$ cat config.mk
export PLATFORM = ihp-sg13g2
export DESIGN_NAME = ifetch_prefetch
export DESIGN_NICKNAME = d
export VERILOG_FILES = /design/src/rtl/ifetch_prefetch.sv
export SDC_FILE = /design/constraint.sdc
export NUM_CORES = 1
export LEC_CHECK = 0
export BUFFER_PORTS_ARGS = -buffer_cell sg13g2_buf_2
export CORE_MARGIN = 20
export CORE_UTILIZATION = 30
export CTS_CLUSTER_SIZE = 4
export DETAILED_ROUTE_END_ITERATION = 10
export PLACE_DENSITY_LB_ADDON = 0.05
export SYNTH_ARGS = -nofsm -noshare
export SYNTH_HDL_FRONTEND = slang
export SYNTH_SLANG_ARGS = --single-unit
export TNS_END_PERCENT = 50
$ cat constraint.sdc
create_clock -name clk -period 1.59 [get_ports clk]
set_input_delay 0.0795 -clock clk [delete_from_list [all_inputs] [get_ports clk]]
set_output_delay 0.0795 -clock clk [all_outputs]
set_load 0.005 [all_outputs]
$ cat src/rtl/ifetch_prefetch.sv
// ifetch_prefetch: rv32 instruction fetch front end.
// Holds the fetch PC, issues sequential word requests to instruction memory,
// tracks in-flight request PCs, and buffers returned words in a small FIFO
// delivered to decode through a valid/ready handshake. A redirect flushes
// buffered and in-flight work; late responses to flushed requests are
// discarded through the kill counter.
// Optional feature macro: IFETCH_BYPASS_EN (a live response reaching an empty
// FIFO drives the output in the same cycle).
module ifetch_prefetch #(
  parameter int unsigned DEPTH    = 4,
  parameter logic [31:0] RESET_PC = 32'h0000_0000
) (
  input  logic        clk,
  input  logic        rst_n,
  output logic        imem_req,
  output logic [31:0] imem_addr,
  input  logic        imem_gnt,
  input  logic        imem_rvalid,
  input  logic [31:0] imem_rdata,
  input  logic        redirect,
  input  logic [31:0] redirect_pc,
  output logic        inst_valid,
  output logic [31:0] inst,
  output logic [31:0] inst_pc,
  input  logic        inst_ready
);

  localparam int unsigned AW = (DEPTH > 1) ? $clog2(DEPTH) : 1;
  localparam int unsigned CW = AW + 1;
  localparam logic [CW:0] DEPTH_W = DEPTH[CW:0];

  typedef logic [AW-1:0] ptr_t;
  typedef logic [CW-1:0] cnt_t;

  logic [31:0] fetch_pc_q, fetch_pc_d;
  ptr_t        fifo_wr_q, fifo_wr_d, fifo_rd_q, fifo_rd_d;
  ptr_t        ifq_wr_q, ifq_wr_d, ifq_rd_q, ifq_rd_d;
  cnt_t        count_q, count_d;
  cnt_t        outstanding_q, outstanding_d;
  cnt_t        kill_q, kill_d;

  logic [31:0] fifo_inst_mem [DEPTH];
  logic [31:0] fifo_pc_mem   [DEPTH];
  logic [31:0] ifq_pc_mem    [DEPTH];

  logic [CW:0] credit_used;
  logic        grant, rsp_live, rsp_dead, fifo_empty;
  logic        bypass, xfer, pop, push;
  logic        unused_redirect_lsb;

  // The low PC bits of a redirect target are architecturally zero.
  assign unused_redirect_lsb = ^redirect_pc[1:0];

  // Request side depends on registered state only (plus reset gating).
  assign credit_used = {1'b0, count_q} + {1'b0, outstanding_q};
  assign imem_req    = rst_n & (credit_used < DEPTH_W);
  assign imem_addr   = fetch_pc_q;

  assign grant      = imem_req & imem_gnt;
  assign rsp_live   = imem_rvalid & (kill_q == '0);
  assign rsp_dead   = imem_rvalid & (kill_q != '0);
  assign fifo_empty = (count_q == '0);

`ifdef IFETCH_BYPASS_EN
  assign bypass = fifo_empty & rsp_live & ~redirect;
`else
  assign bypass = 1'b0;
`endif

  assign inst_valid = ~fifo_empty | bypass;
  assign inst       = !fifo_empty ? fifo_inst_mem[fifo_rd_q] :
                      (bypass ? imem_rdata : 32'h0);
  assign inst_pc    = !fifo_empty ? fifo_pc_mem[fifo_rd_q] :
                      (bypass ? ifq_pc_mem[ifq_rd_q] : 32'h0);

  assign xfer = inst_valid & inst_ready;
  assign pop  = xfer & ~fifo_empty;
  // A bypassed word taken by the consumer never enters the FIFO.
  assign push = rsp_live & ~redirect & ~(bypass & inst_ready);

  // Next-state: grants, responses and pops; a redirect overrides everything.
  always_comb begin
    fetch_pc_d    = fetch_pc_q;
    fifo_wr_d     = fifo_wr_q;
    fifo_rd_d     = fifo_rd_q;
    ifq_wr_d      = ifq_wr_q;
    ifq_rd_d      = ifq_rd_q;
    count_d       = count_q + cnt_t'(push) - cnt_t'(pop);
    outstanding_d = outstanding_q + cnt_t'(grant) - cnt_t'(imem_rvalid);
    kill_d        = kill_q;

    if (grant) begin
      fetch_pc_d = fetch_pc_q + 32'd4;
      ifq_wr_d   = ifq_wr_q + ptr_t'(1);
    end
    if (rsp_live) ifq_rd_d = ifq_rd_q + ptr_t'(1);
    if (rsp_dead) kill_d = kill_q - cnt_t'(1);
    if (push) fifo_wr_d = fifo_wr_q + ptr_t'(1);
    if (pop)  fifo_rd_d = fifo_rd_q + ptr_t'(1);

    if (redirect) begin
      fetch_pc_d = {redirect_pc[31:2], 2'b00};
      fifo_wr_d  = '0;
      fifo_rd_d  = '0;
      ifq_wr_d   = '0;
      ifq_rd_d   = '0;
      count_d    = '0;
      // Every request still unanswered after this cycle is now stale.
      kill_d     = outstanding_d;
    end
  end

  // Control state registers with asynchronous active-low reset.
  always_ff @(posedge clk or negedge rst_n) begin
    if (!rst_n) begin
      fetch_pc_q    <= RESET_PC;
      fifo_wr_q     <= '0;
      fifo_rd_q     <= '0;
      ifq_wr_q      <= '0;
      ifq_rd_q      <= '0;
      count_q       <= '0;
      outstanding_q <= '0;
      kill_q        <= '0;
    end else begin
      fetch_pc_q    <= fetch_pc_d;
      fifo_wr_q     <= fifo_wr_d;
      fifo_rd_q     <= fifo_rd_d;
      ifq_wr_q      <= ifq_wr_d;
      ifq_rd_q      <= ifq_rd_d;
      count_q       <= count_d;
      outstanding_q <= outstanding_d;
      kill_q        <= kill_d;
    end
  end

  // Storage writes: request PCs on grant, returned words into the FIFO.
  always_ff @(posedge clk) begin
    if (grant) ifq_pc_mem[ifq_wr_q] <= fetch_pc_q;
    if (push) begin
      fifo_inst_mem[fifo_wr_q] <= imem_rdata;
      fifo_pc_mem[fifo_wr_q]   <= ifq_pc_mem[ifq_rd_q];
    end
  end

endmodule
==> results of run 1 <==
-- worst max path at each step --
stage,slack (ns),to,startpoint,cells after the start
floorplan,0.34,imem_addr[27],imem_addr[11],9
global placement,0.08,fifo_inst_mem[3][24],kill_q[0],7
detailed placement,0.05,fifo_inst_mem[3][29],kill_q[0],7
CTS,0.009,inst[25],fifo_rd_q[0],6
global route,-0.0004,fifo_pc_mem[2][8],kill_q[0],7
finish,0.12,fifo_inst_mem[2][15],kill_q[0],7
-- cells by family after synthesis --
kind of cell    count (synthesis)  share of synthesized area
compound gates                 43                     0.0116
mux                           466                      0.281
buf+inv                       156                     0.0761
simple gates                  206                     0.0589
flops                         415                      0.556
other cells                     2                   0.000397
xor+xnor                       41                     0.0163
-- final cells by class --
type / instances / area, um2
Multi-Input combinational cell: 756 / 13500
Inverter: 11 / 61.7
Timing Repair Buffer: 405 / 4240
Clock buffer: 129 / 5850
Clock inverter: 1 / 5.44
Sequential cell: 415 / 20300
Tie cell: 372 / 2700
Fill cell: 7120 / 73400
-- sequential cells by signal, summed over array words and instances (netlist names) --
name,flops
count_q,3
fifo_inst_mem,128
fifo_pc_mem,120
fifo_rd_q,2
fifo_wr_q,2
ifq_pc_mem,120
ifq_rd_q,2
ifq_wr_q,2
imem_addr,30
kill_q,3
outstanding_q,3
-- per-stage QoR --
stage | setup TNS [ns] | cell area, um2 | power [mW]
2_1_floorplan | 0 | 39300 | 22.4
3_3_place_gp | 0 | 39600 | 24.0
3_5_place_dp | 0 | 39600 | 24.0
4_1_cts | 0 | 46600 | 40.4
5_1_grt | -0.000443 | 46700 | 41.5
6_report | 0 | 46700 | 40.0
-- synthesized netlist by cell type (2+ instances only) --
cell type | n | area, um2
nor2_2 | 3 | 32.7
nor4_1 | 4 | 43.5
mux2_1 | 374 | 6790
xnor2_1 | 30 | 435
buf_1 | 48 | 348
buf_16 | 28 | 1270
nor3_1 | 6 | 54.4
or3_1 | 2 | 25.4
nand2_1 | 36 | 261
inv_1 | 10 | 54.4
nor2_1 | 14 | 102
a21oi_1 | 6 | 54.4
buf_8 | 26 | 613
and4_1 | 4 | 58.1
nand3b_1 | 3 | 38.1
nor3_2 | 5 | 81.6
nand2_2 | 2 | 21.8
dfrbpq_1 | 415 | 20300
a21oi_2 | 2 | 29.0
a21o_1 | 4 | 50.8
nand2b_1 | 3 | 27.2
nand4_1 | 10 | 109
nand3_1 | 19 | 172
and3_1 | 2 | 25.4
xor2_1 | 11 | 160
o21ai_1 | 29 | 263
nor2b_2 | 2 | 25.4
nor4_2 | 18 | 392
buf_2 | 24 | 218
mux4_1 | 92 | 3510
buf_4 | 19 | 276
and2_1 | 66 | 599
nand2b_2 | 3 | 43.5
-- per-layer routing --
metal,wire length [um],GRT usage
Metal5,0,0
Metal2,36000,0.137
Metal3,32900,0.106
Metal4,256,0
-- tightest hold or removal path, cell delays in order --
cell and delay, ns:
buf_2 0.10, nand3_1 0.07, xor2_1 0.08, nor2_1 0.03
-- report_power, final --
part / total, mW / internal (mW) / switching, mW
registers: 18.4 / 17.6 / 0.831
clock network: 16.0 / 11.7 / 4.32
logic: 5.52 / 3.37 / 2.16
-- repair_timing --
action / 4_1_cts / 5_1_grt
hold endpoints to repair: 159 / 0
setup endpoints to repair: 52 / 171
hold buffers: 63 / 0
gates resized for setup: 16 / 15
setup buffers: 0 / 3
pin swaps: 0 / 2
==> summary.md, run 1 <==
| Metric | Value |
|---|---|
| Outcome | finished with violations |
| Failing checks | fanout limit |
| Initial antenna violation count | 0 |
| Clk_skew | between 0.009 and 0.01 ns |
| Fin util | 0.389 |
| Die area | roughly 0.15 mm2 |
| Fraction of layout cells with a size suffix above 1 | 0.202 |
| Hold crit path type | in -> reg |
| Synth Instances | 1329 |
| WHS Path Cells | 4 |
| Vias per cell | between 5 and 6 |
| Synth Register Bits | slightly above 400 |
| Sequential area share after synthesis | 0.556 |
| DP HPWL | about 52000 um |
| Slowest cell on the critical path | or3_2 |
| Via count | 11693 |
| Crit path kind | reg -> reg |
| Most common cell after layout, fill and taps aside | dfrbpq_1 |
| Total number of H-tree levels | 4 |
| CTS tree | done |
| DP Worst Slack | 0.0548 ns |
| Delay-heaviest family, CP | simple AND/OR/NAND/NOR gates |
| Fin cells | 2089 |
| Syn avg cell area | ~28 um2 |
| Setup-failing EPs final | 0 |
| Max incr delay on CP | 0.25 ns |
| Clock slew at reported path FFs | 0.02 ns |
| Die width | roughly 390 um |
| Slew @ Worst Pin | approximately 0.30 ns |
| Critical Path AT | about 1.7 ns |
| Final Hold Fails | 0 |
| Final nets | 2152 |
| R2R setup slack | 0.12 ns |
| CTS Sinks | 415 |
| Mapped cell area | 0.0366 mm2 |
| TritonCTS Buffers | 121 |
| Antenna Cells | 0 |
| Crit start category | register |
| Min Tclk post-route | 1.47 ns |
| Crit path buf inv count | 2 |
| GRT Overall Usage | 0.0602 |
| Synth-to-layout area growth | 27.5% |
| Remaining antenna violation count | 0 |
| 1st-iter DRT viols | around 370 |
| CP cell instances | nand2b_2, or3_2, nor2_2, nand3b_1, buf_4, buf_1, mux2_1 |
| CTS root buffer | buf_16 |
| IO Port Bufs | 161 |
| LEAKAGE | 4960 nW |
| Pwr dens | 856 mW/mm2 |
| Max-cap violations | 0 |
| Largest net degree at the start of global routing | 17 |
| TAP cells | 0 |
| Synth warn | 1 |
| Worst hold start | inst_ready |
| Skew-Pair Late Insertion Delay | 0.35 ns |
| Worst R2R End | fifo_inst_mem[2][15] |
| Worst r2r path cells | 7 |
| Vias in the first global route | between 10000 and 15000 |
| Crit Reg-Reg Startpoint | kill_q[0] |
| CP endpoint kind | register |
| Bufs on Longest Clock Path | 3 |
| Die H | 389 um |
| Dpl cells | 1893 |
| Synth cell types | 42 |
| Worst rel slew slack | 0.879 |
| Hold EP | fifo_rd_q[1] |
| Max FO, Critical Path | 6 |
| Critical Path RT | 1.81 ns |
| Synth Flop Type | dfrbpq_1 |
| Final Wtd Congestion | 0.510 |
| Routed WL | slightly below 70000 um |
| Routed wire per std cell | about 33 um |
| Num rows | slightly above 90 |
| DRT Pass-1 Iters | 4 |
| Initial core utilization | 0.305 |
| Commonest cells after routing, fill and taps aside | dfrbpq_1, mux2_1, tiehi |
| Max-fanout violation count | 1 |
| Final-report max-slew violation count | 0 |
| Max Clk Rate | 682 MHz |
| Maximum vdd drop | 33.7 mV |
| WHS | approximately 0.053 ns |
| Fin worst setup slack | 0.123 ns |
| Core area | approximately 0.12 mm2 |
| IO Pins | 168 |
| Post-route clock period utilization | 0.923 |
| Grt ovf | 0 |
| First-pass GRT wire length | around 100000 um |
| # DRC | 0 |
Note: power is estimated with default switching activity, not from simulation.
==> inputs of run 2 (changes only) <==
RECOVER_POWER = 100   (was not set)
==> summary.md, run 2 (synthesis results as in run 1) <==
| Metric | Value |
|---|---|
| CTS Sinks | 415 (unchanged) |
| Most common cell after layout, fill and taps aside | dfrbpq_1 |
| Max incr delay on CP | 0.26 ns (about the same) |
| Sw frac | 0.183 (+0.000239) |
| Initial antenna violation count | 0 (unchanged) |
| Die area | 0.152 mm2 (unchanged) |
| 1st-iter DRT viols | 366 (-1.3%) |
| R2R setup slack | 0.10 ns (-0.02 ns) |
| Worst rel slew slack | 0.808 (-0.0713) |
| Crit Reg-Reg Startpoint | kill_q[0] |
| Fin cells | 2089 (unchanged) |
| First-pass GRT wire length | 104000 um (unchanged) |
| CTS root buffer | buf_16 |
| Setup-failing EPs final | 0 (unchanged) |
| Seq pwr share | 0.461 (about the same) |
| IO Pins | 168 (unchanged) |
| Outcome | finished with violations |
| Initial core utilization | 0.305 (unchanged) |
| Finished Cell Area | 0.0463 mm2 (-0.80%) |
| TAP cells | 0 (unchanged) |
| Routed WL | 69100 um (about the same) |
| CP endpoint kind | register |
| # DRC | 0 (unchanged) |
| Internal | 32.6 mW (-0.23%) |
| Remaining antenna violation count | 0 (unchanged) |
| Routed Metal3 length | 32800 um (-0.12%) |
| Bufs on Longest Clock Path | 3 (unchanged) |
| Max reg flops | 128 (unchanged) |
| Critical Path AT | 1.71 ns (+0.02 ns) |
| LEAKAGE | 4970 nW (+0.26%) |
| CP cell instances | nand2b_2, or3_2, nor2_2, nand3_1, buf_1, buf_4, buf_2, mux2_1 |
| Slew @ Worst Pin | 0.481 ns (+0.179 ns) |
| Post-route clock period utilization | 0.934 (+0.0114) |
| Dpl cells | 1893 (unchanged) |
| Die H | 389 um (unchanged) |
| TritonCTS Buffers | 121 (unchanged) |
| Final Wtd Congestion | 0.510 (unchanged) |
| Dpl cell area | 0.0396 mm2 (unchanged) |
| Worst hold start | inst_ready |
| WHS Path Cells | 4 (unchanged) |
| Clk_skew | 0.00945 ns (+0.000236 ns) |
| Fin util | 0.386 (-0.00313) |
| IO Port Bufs | 161 (unchanged) |
| Critical Path RT | 1.81 ns (about the same) |
| Synth-to-layout area growth | 26.5% |
| Maximum vdd drop | 44.8 mV (+33%) |
| Clk pwr share | 0.403 (about the same) |
| WHS | 0.0500 ns (-0.00333 ns) |
| TNS Setup | 0 ns (unchanged) |
| Multi-input logic area | 0.0133 mm2 (-1.2%) |
| Max-fanout violation count | 1 (unchanged) |
| RSZ-0062 raised after global routing | false |
| Max Clk Rate | 673 MHz (-1.2%) |
| Combinational group share of total power | 0.136 (-0.002) |
| Worst R2R End | fifo_inst_mem[3][2] |
| Fraction of layout cells with a size suffix above 1 | 0.151 (-0.0517) |
| Crit start category | register |
| CTS tree | done |
| Antenna Cells | 0 (unchanged) |
| Total number of H-tree levels | 4 (unchanged) |
| Vias per cell | 5.60 (about the same) |
| DP Worst Slack | 0.0548 ns (unchanged) |
| Core area | 0.120 mm2 (unchanged) |
| Slowest cell on the critical path | or3_2 |
| Total net switching power | 7.31 mW (about the same) |
| Largest net degree at the start of global routing | 17 (unchanged) |
| Pwr dens | 861 mW/mm2 (+0.60%) |
| Crit path buf inv count | 3 (+1) |
| Vias in the first global route | 13537 (unchanged) |
| Max-cap violations | 0 (unchanged) |
| Metal2 WL | 36000 um (+0.11%) |
| Final nets | 2152 (unchanged) |
| Routed wire per std cell | 33.1 um (about the same) |
| Min Tclk post-route | 1.49 ns (+0.0182 ns) |
| Delay-heaviest family, CP | simple AND/OR/NAND/NOR gates |
| Worst r2r path cells | 8 (+1) |
| Layout fillers | 7152 (+0.45%) |
| Die width | 389 um (unchanged) |
| DRT Pass-1 Iters | 4 (unchanged) |
| Grt ovf | 0 (unchanged) |
| Max FO, Critical Path | 8 (+2) |
| FF/Latch Area | 0.0203 mm2 (unchanged) |
| Fin worst setup slack | 0.105 ns (-0.0182 ns) |
| Failing checks | fanout limit |
| GRT Overall Usage | 0.0602 (unchanged) |
| Hold crit path type | in -> reg |
| Top reg by flops | fifo_inst_mem |
| Hold EP | fifo_rd_q[1] |
| Largest regs | fifo_inst_mem (128), fifo_pc_mem (120), ifq_pc_mem (120) |
| Commonest cells after routing, fill and taps aside | dfrbpq_1, mux2_1, tiehi |
| Skew-Pair Late Insertion Delay | 0.35 ns (about the same) |
| Final Hold Fails | 0 (unchanged) |
| Num rows | 91 (unchanged) |
| Crit path kind | reg -> reg |
| Final-report max-slew violation count | 0 (unchanged) |
| DP HPWL | 51800 um (unchanged) |
| Clock slew at reported path FFs | 0.02 ns (about the same) |
| Via count | 11691 (-0.017%) |
| Power Total | 39.9 mW (-0.20%) |
| Wire length on Metal4 | 190 um (-26%) |
## run 2: cell types whose count changed in the layout (fill, tap and decap cells not counted)
cell,delta
buf_8,-2
buf_2,-87
nor4_2,-13
nor3_2,-3
nor3_1,+3
buf_4,-3
buf_1,+92
nor4_1,+13
## run 2: timing repair
item | in CTS | in global routing
setup buffers | 0 | 3
endpoints found under the setup margin | 52 | 171
hold buffers | 63 | 0
endpoints found under the hold margin | 159 | 0
pin swaps | 0 | 2
gates resized for setup | 16 | 15
## run 2: cell type report
type | instances | share of cell area
inverters | 11 | 0.00133
clock inverters | 1 | 0.000118
repair buffers | 405 | 0.0871
clock buffers | 129 | 0.126
tie cells | 372 | 0.0583
multi-input cells | 756 | 0.288
flip-flops and latches | 415 | 0.439
## run 2: layer usage
| layer | vias up | share of wire | track usage |
|---|---|---|---|
| Metal1 | 6387 | - | - |
| Metal2 | 5273 | 0.52 | 0.137 |
| Metal3 | 31 | 0.48 | 0.106 |
| Metal4 | 0 | 0.0028 | 0 |
| Metal5 | - | 0 | 0 |
## run 2: power by group through the flow
stage                     sequential [mW]  combinational (mW)  clock (mW)
final                                18.4                5.44        16.1
after detailed placement             18.5                5.49           0
after global placement               18.5                5.46           0
after global routing                 18.6                6.03        16.8
after floorplan                      18.1                4.22           0
after CTS                            18.4                5.67        16.3
## run 2: how the worst max path moves through the flow
stage	cells past startpoint	end	slack, ns	from
floorplan	9	imem_addr[27]	0.34	imem_addr[11]
global placement	7	fifo_inst_mem[3][24]	0.08	kill_q[0]
detailed placement	7	fifo_inst_mem[3][29]	0.05	kill_q[0]
CTS	6	inst[25]	0.009	fifo_rd_q[0]
global route	7	inst[26]	0.001	count_q[0]
finish	8	fifo_inst_mem[3][2]	0.10	kill_q[0]
## run 2: worst min-delay path, delay by kind of cell
kind	cells	cell delay (ns)
buf+inv	1	0.10
simple gates	2	0.09
xor+xnor	1	0.08
==> inputs of run 3 (changes only) <==
CELL_PAD_IN_SITES_DETAIL_PLACEMENT = 0   (was not set)
CELL_PAD_IN_SITES_GLOBAL_PLACEMENT = 1   (was not set)
PLACE_DENSITY = 0.62   (was not set)
PLACE_DENSITY_LB_ADDON = not set   (was 0.05)
==> summary.md, run 3 (synthesis results as in run 1) <==
| Metric | Value |
|---|---|
| Fin cells | 2090 (+0.048%) |
| TritonCTS Buffers | 121 (unchanged) |
| Combinational group share of total power | 0.134 (-0.002) |
| Most common cell after layout, fill and taps aside | dfrbpq_1 |
| Synth-to-layout area growth | 26.8% |
| Crit start category | input port |
| Total number of H-tree levels | 4 (unchanged) |
| Worst rel slew slack | 0.842 (+0.0343) |
| Commonest cells after routing, fill and taps aside | dfrbpq_1, mux2_1, tiehi |
| Die area | 0.152 mm2 (unchanged) |
| Critical Path AT | 1.74 ns (+0.03 ns) |
| Antenna Cells | 0 (unchanged) |
| Internal | 32.5 mW (about the same) |
| Max Clk Rate | 661 MHz (-1.9%) |
| Grt ovf | 0 (unchanged) |
| TAP cells | 0 (unchanged) |
| # DRC | 0 (unchanged) |
| Finished Cell Area | 0.0464 mm2 (+0.25%) |
| CP endpoint kind | register |
| Remaining antenna violation count | 0 (unchanged) |
| Clk pwr share | 0.402 (about the same) |
| Routed Metal3 length | 31900 um (-2.8%) |
| Seq pwr share | 0.464 (+0.003) |
| Num rows | 91 (unchanged) |
| Fin worst setup slack | 0.0767 ns (-0.0281 ns) |
| Pwr dens | 857 mW/mm2 (-0.46%) |
| Post-CTS Setup Bufs | 0 (unchanged) |
| Initial antenna violation count | 0 (unchanged) |
| DP HPWL | 50700 um (-2.2%) |
| Routed WL | 66900 um (-3.1%) |
| Via count | 11734 (+0.37%) |
| Max FO, Critical Path | 7 (-1) |
| LEAKAGE | 4980 nW (+0.29%) |
| Clock slew at reported path FFs | 0.02 ns (about the same) |
| GRT Overall Usage | 0.0578 (-0.00237) |
| Vias in the first global route | 13493 (-0.33%) |
| TNS Setup | 0 ns (unchanged) |
| CTS tree | done |
| Initial core utilization | 0.305 (unchanged) |
| Fraction of layout cells with a size suffix above 1 | 0.145 (-0.00581) |
| Failing checks | fanout limit |
| Final-report max-slew violation count | 0 (unchanged) |
| 1st-iter DRT viols | 363 (-0.82%) |
| Slew @ Worst Pin | 0.395 ns (-0.0859 ns) |
| Critical Path RT | 1.82 ns (about the same) |
| DP Worst Slack | 0.145 ns (+0.0902 ns) |
| Outcome | finished with violations |
| Final Hold Fails | 0 (unchanged) |
| Max reg flops | 128 (unchanged) |
| Top reg by flops | fifo_inst_mem |
| Clk_skew | 0.0114 ns (+0.00192 ns) |
| Final Wtd Congestion | 0.515 (+0.98%) |
| Sw frac | 0.182 (-0.00115) |
| Dpl cell area | 0.0399 mm2 (+0.66%) |
| Setup-failing EPs final | 0 (unchanged) |
| Min Tclk post-route | 1.51 ns (+0.0281 ns) |
| Vias per cell | 5.61 (+0.32%) |
| Skew-Pair Late Insertion Delay | 0.35 ns (about the same) |
| CTS Sinks | 415 (unchanged) |
| Wire length on Metal4 | 298 um (+57%) |
| Bufs on Longest Clock Path | 3 (unchanged) |
| Max-cap violations | 0 (unchanged) |
| Dpl cells | 1895 (+0.11%) |
| CTS root buffer | buf_16 |
| Metal2 WL | 34700 um (-3.7%) |
| RSZ-0062 raised after global routing | false |
| IO Port Bufs | 161 (unchanged) |
| Largest regs | fifo_inst_mem (128), fifo_pc_mem (120), ifq_pc_mem (120) |
| Routed wire per std cell | 32.0 um (-3.2%) |
| First-pass GRT wire length | 101000 um (-3.1%) |
| Top sig layer | Metal4 |
| Post-route clock period utilization | 0.952 (+0.0177) |
| Die H | 389 um (unchanged) |
| Core area | 0.120 mm2 (unchanged) |
| Max-fanout violation count | 1 (unchanged) |
| Crit path kind | in -> reg |
| IO Pins | 168 (unchanged) |
| Die width | 389 um (unchanged) |
| Maximum vdd drop | 24.3 mV (-46%) |
| Largest net degree at the start of global routing | 17 (unchanged) |
| DRT Pass-1 Iters | 4 (unchanged) |
| Hold crit path type | in -> reg |
| Total net switching power | 7.25 mW (-0.83%) |
| Final nets | 2153 (+0.046%) |
-- run 3: cell types whose count changed in the layout (fill, tap and decap cells not counted), moves of 2 or more --
cell	before	now
buf_2	131	114
buf_1	182	195
buf_8	8	16
buf_4	21	16
nor4_1	17	14
nor4_2	5	8
dlygate4sd3_1	63	65
-- run 3: final timing paths --
kind	start	end	slack, ns	cells past startpoint
worst max-delay path	rst_n	ifq_pc_mem[3][2]	0.08	8
worst min-delay path	imem_rvalid	kill_q[0]	0.11	4
worst max register to register	kill_q[0]	fifo_pc_mem[3][4]	0.11	8
worst min register to register	fifo_inst_mem[0][7]	fifo_inst_mem[0][7]	0.31	1
max in group asynchronous	rst_n	imem_addr[5]	0.38	6
min in group asynchronous	rst_n	ifq_wr_q[0]	0.36	2
-- run 3: critical path: stages --
cell,delay (ns)
dlygate4sd3_1,0.34
buf_1,0.15
nor2b_2,0.17
nand2_2,0.13
nor2_2,0.12
nand3_1,0.30
buf_1,0.27
mux2_1,0.18
-- run 3: layout make-up --
class,instances,area [um2]
clock buffers,129,5850
fillers,7070,73600
flip-flops and latches,415,20300
tie cells,372,2700
repair buffers,406,4120
clock inverters,1,5.44
inverters,11,61.7
multi-input cells,756,13300
-- run 3: power by group through the flow --
stage	combinational [mW]	clock (mW)	sequential (mW)
after global routing	5.88	16.7	18.6
after CTS	5.50	16.2	18.5
final	5.33	16.0	18.4
after global placement	5.29	0	18.5
after floorplan	4.22	0	18.1
after detailed placement	5.35	0	18.6
-- run 3: routing by layer --
layer | up-vias | GRT usage
Metal1 | 6387 | -
Metal2 | 5299 | 0.131
Metal3 | 48 | 0.103
Metal4 | 0 | 0
Metal5 | - | 0
-- run 3: timing repair --
item / in CTS / in global routing
endpoints found under the hold margin: 161 / 0
endpoints found under the setup margin: 45 / 58
hold buffers: 65 / 0
gates resized for setup: 6 / 18
-- run 3: through the flow --
step	utilization	total power, mW	hold WS [ns]
global route	0.387	41.2	0.00119
global placement	0.332	23.8	0.250
detailed placement	0.332	23.9	0.250
floorplan	-	22.4	0.177
finish	0.387	39.8	0.108
CTS	0.390	40.1	0.0462
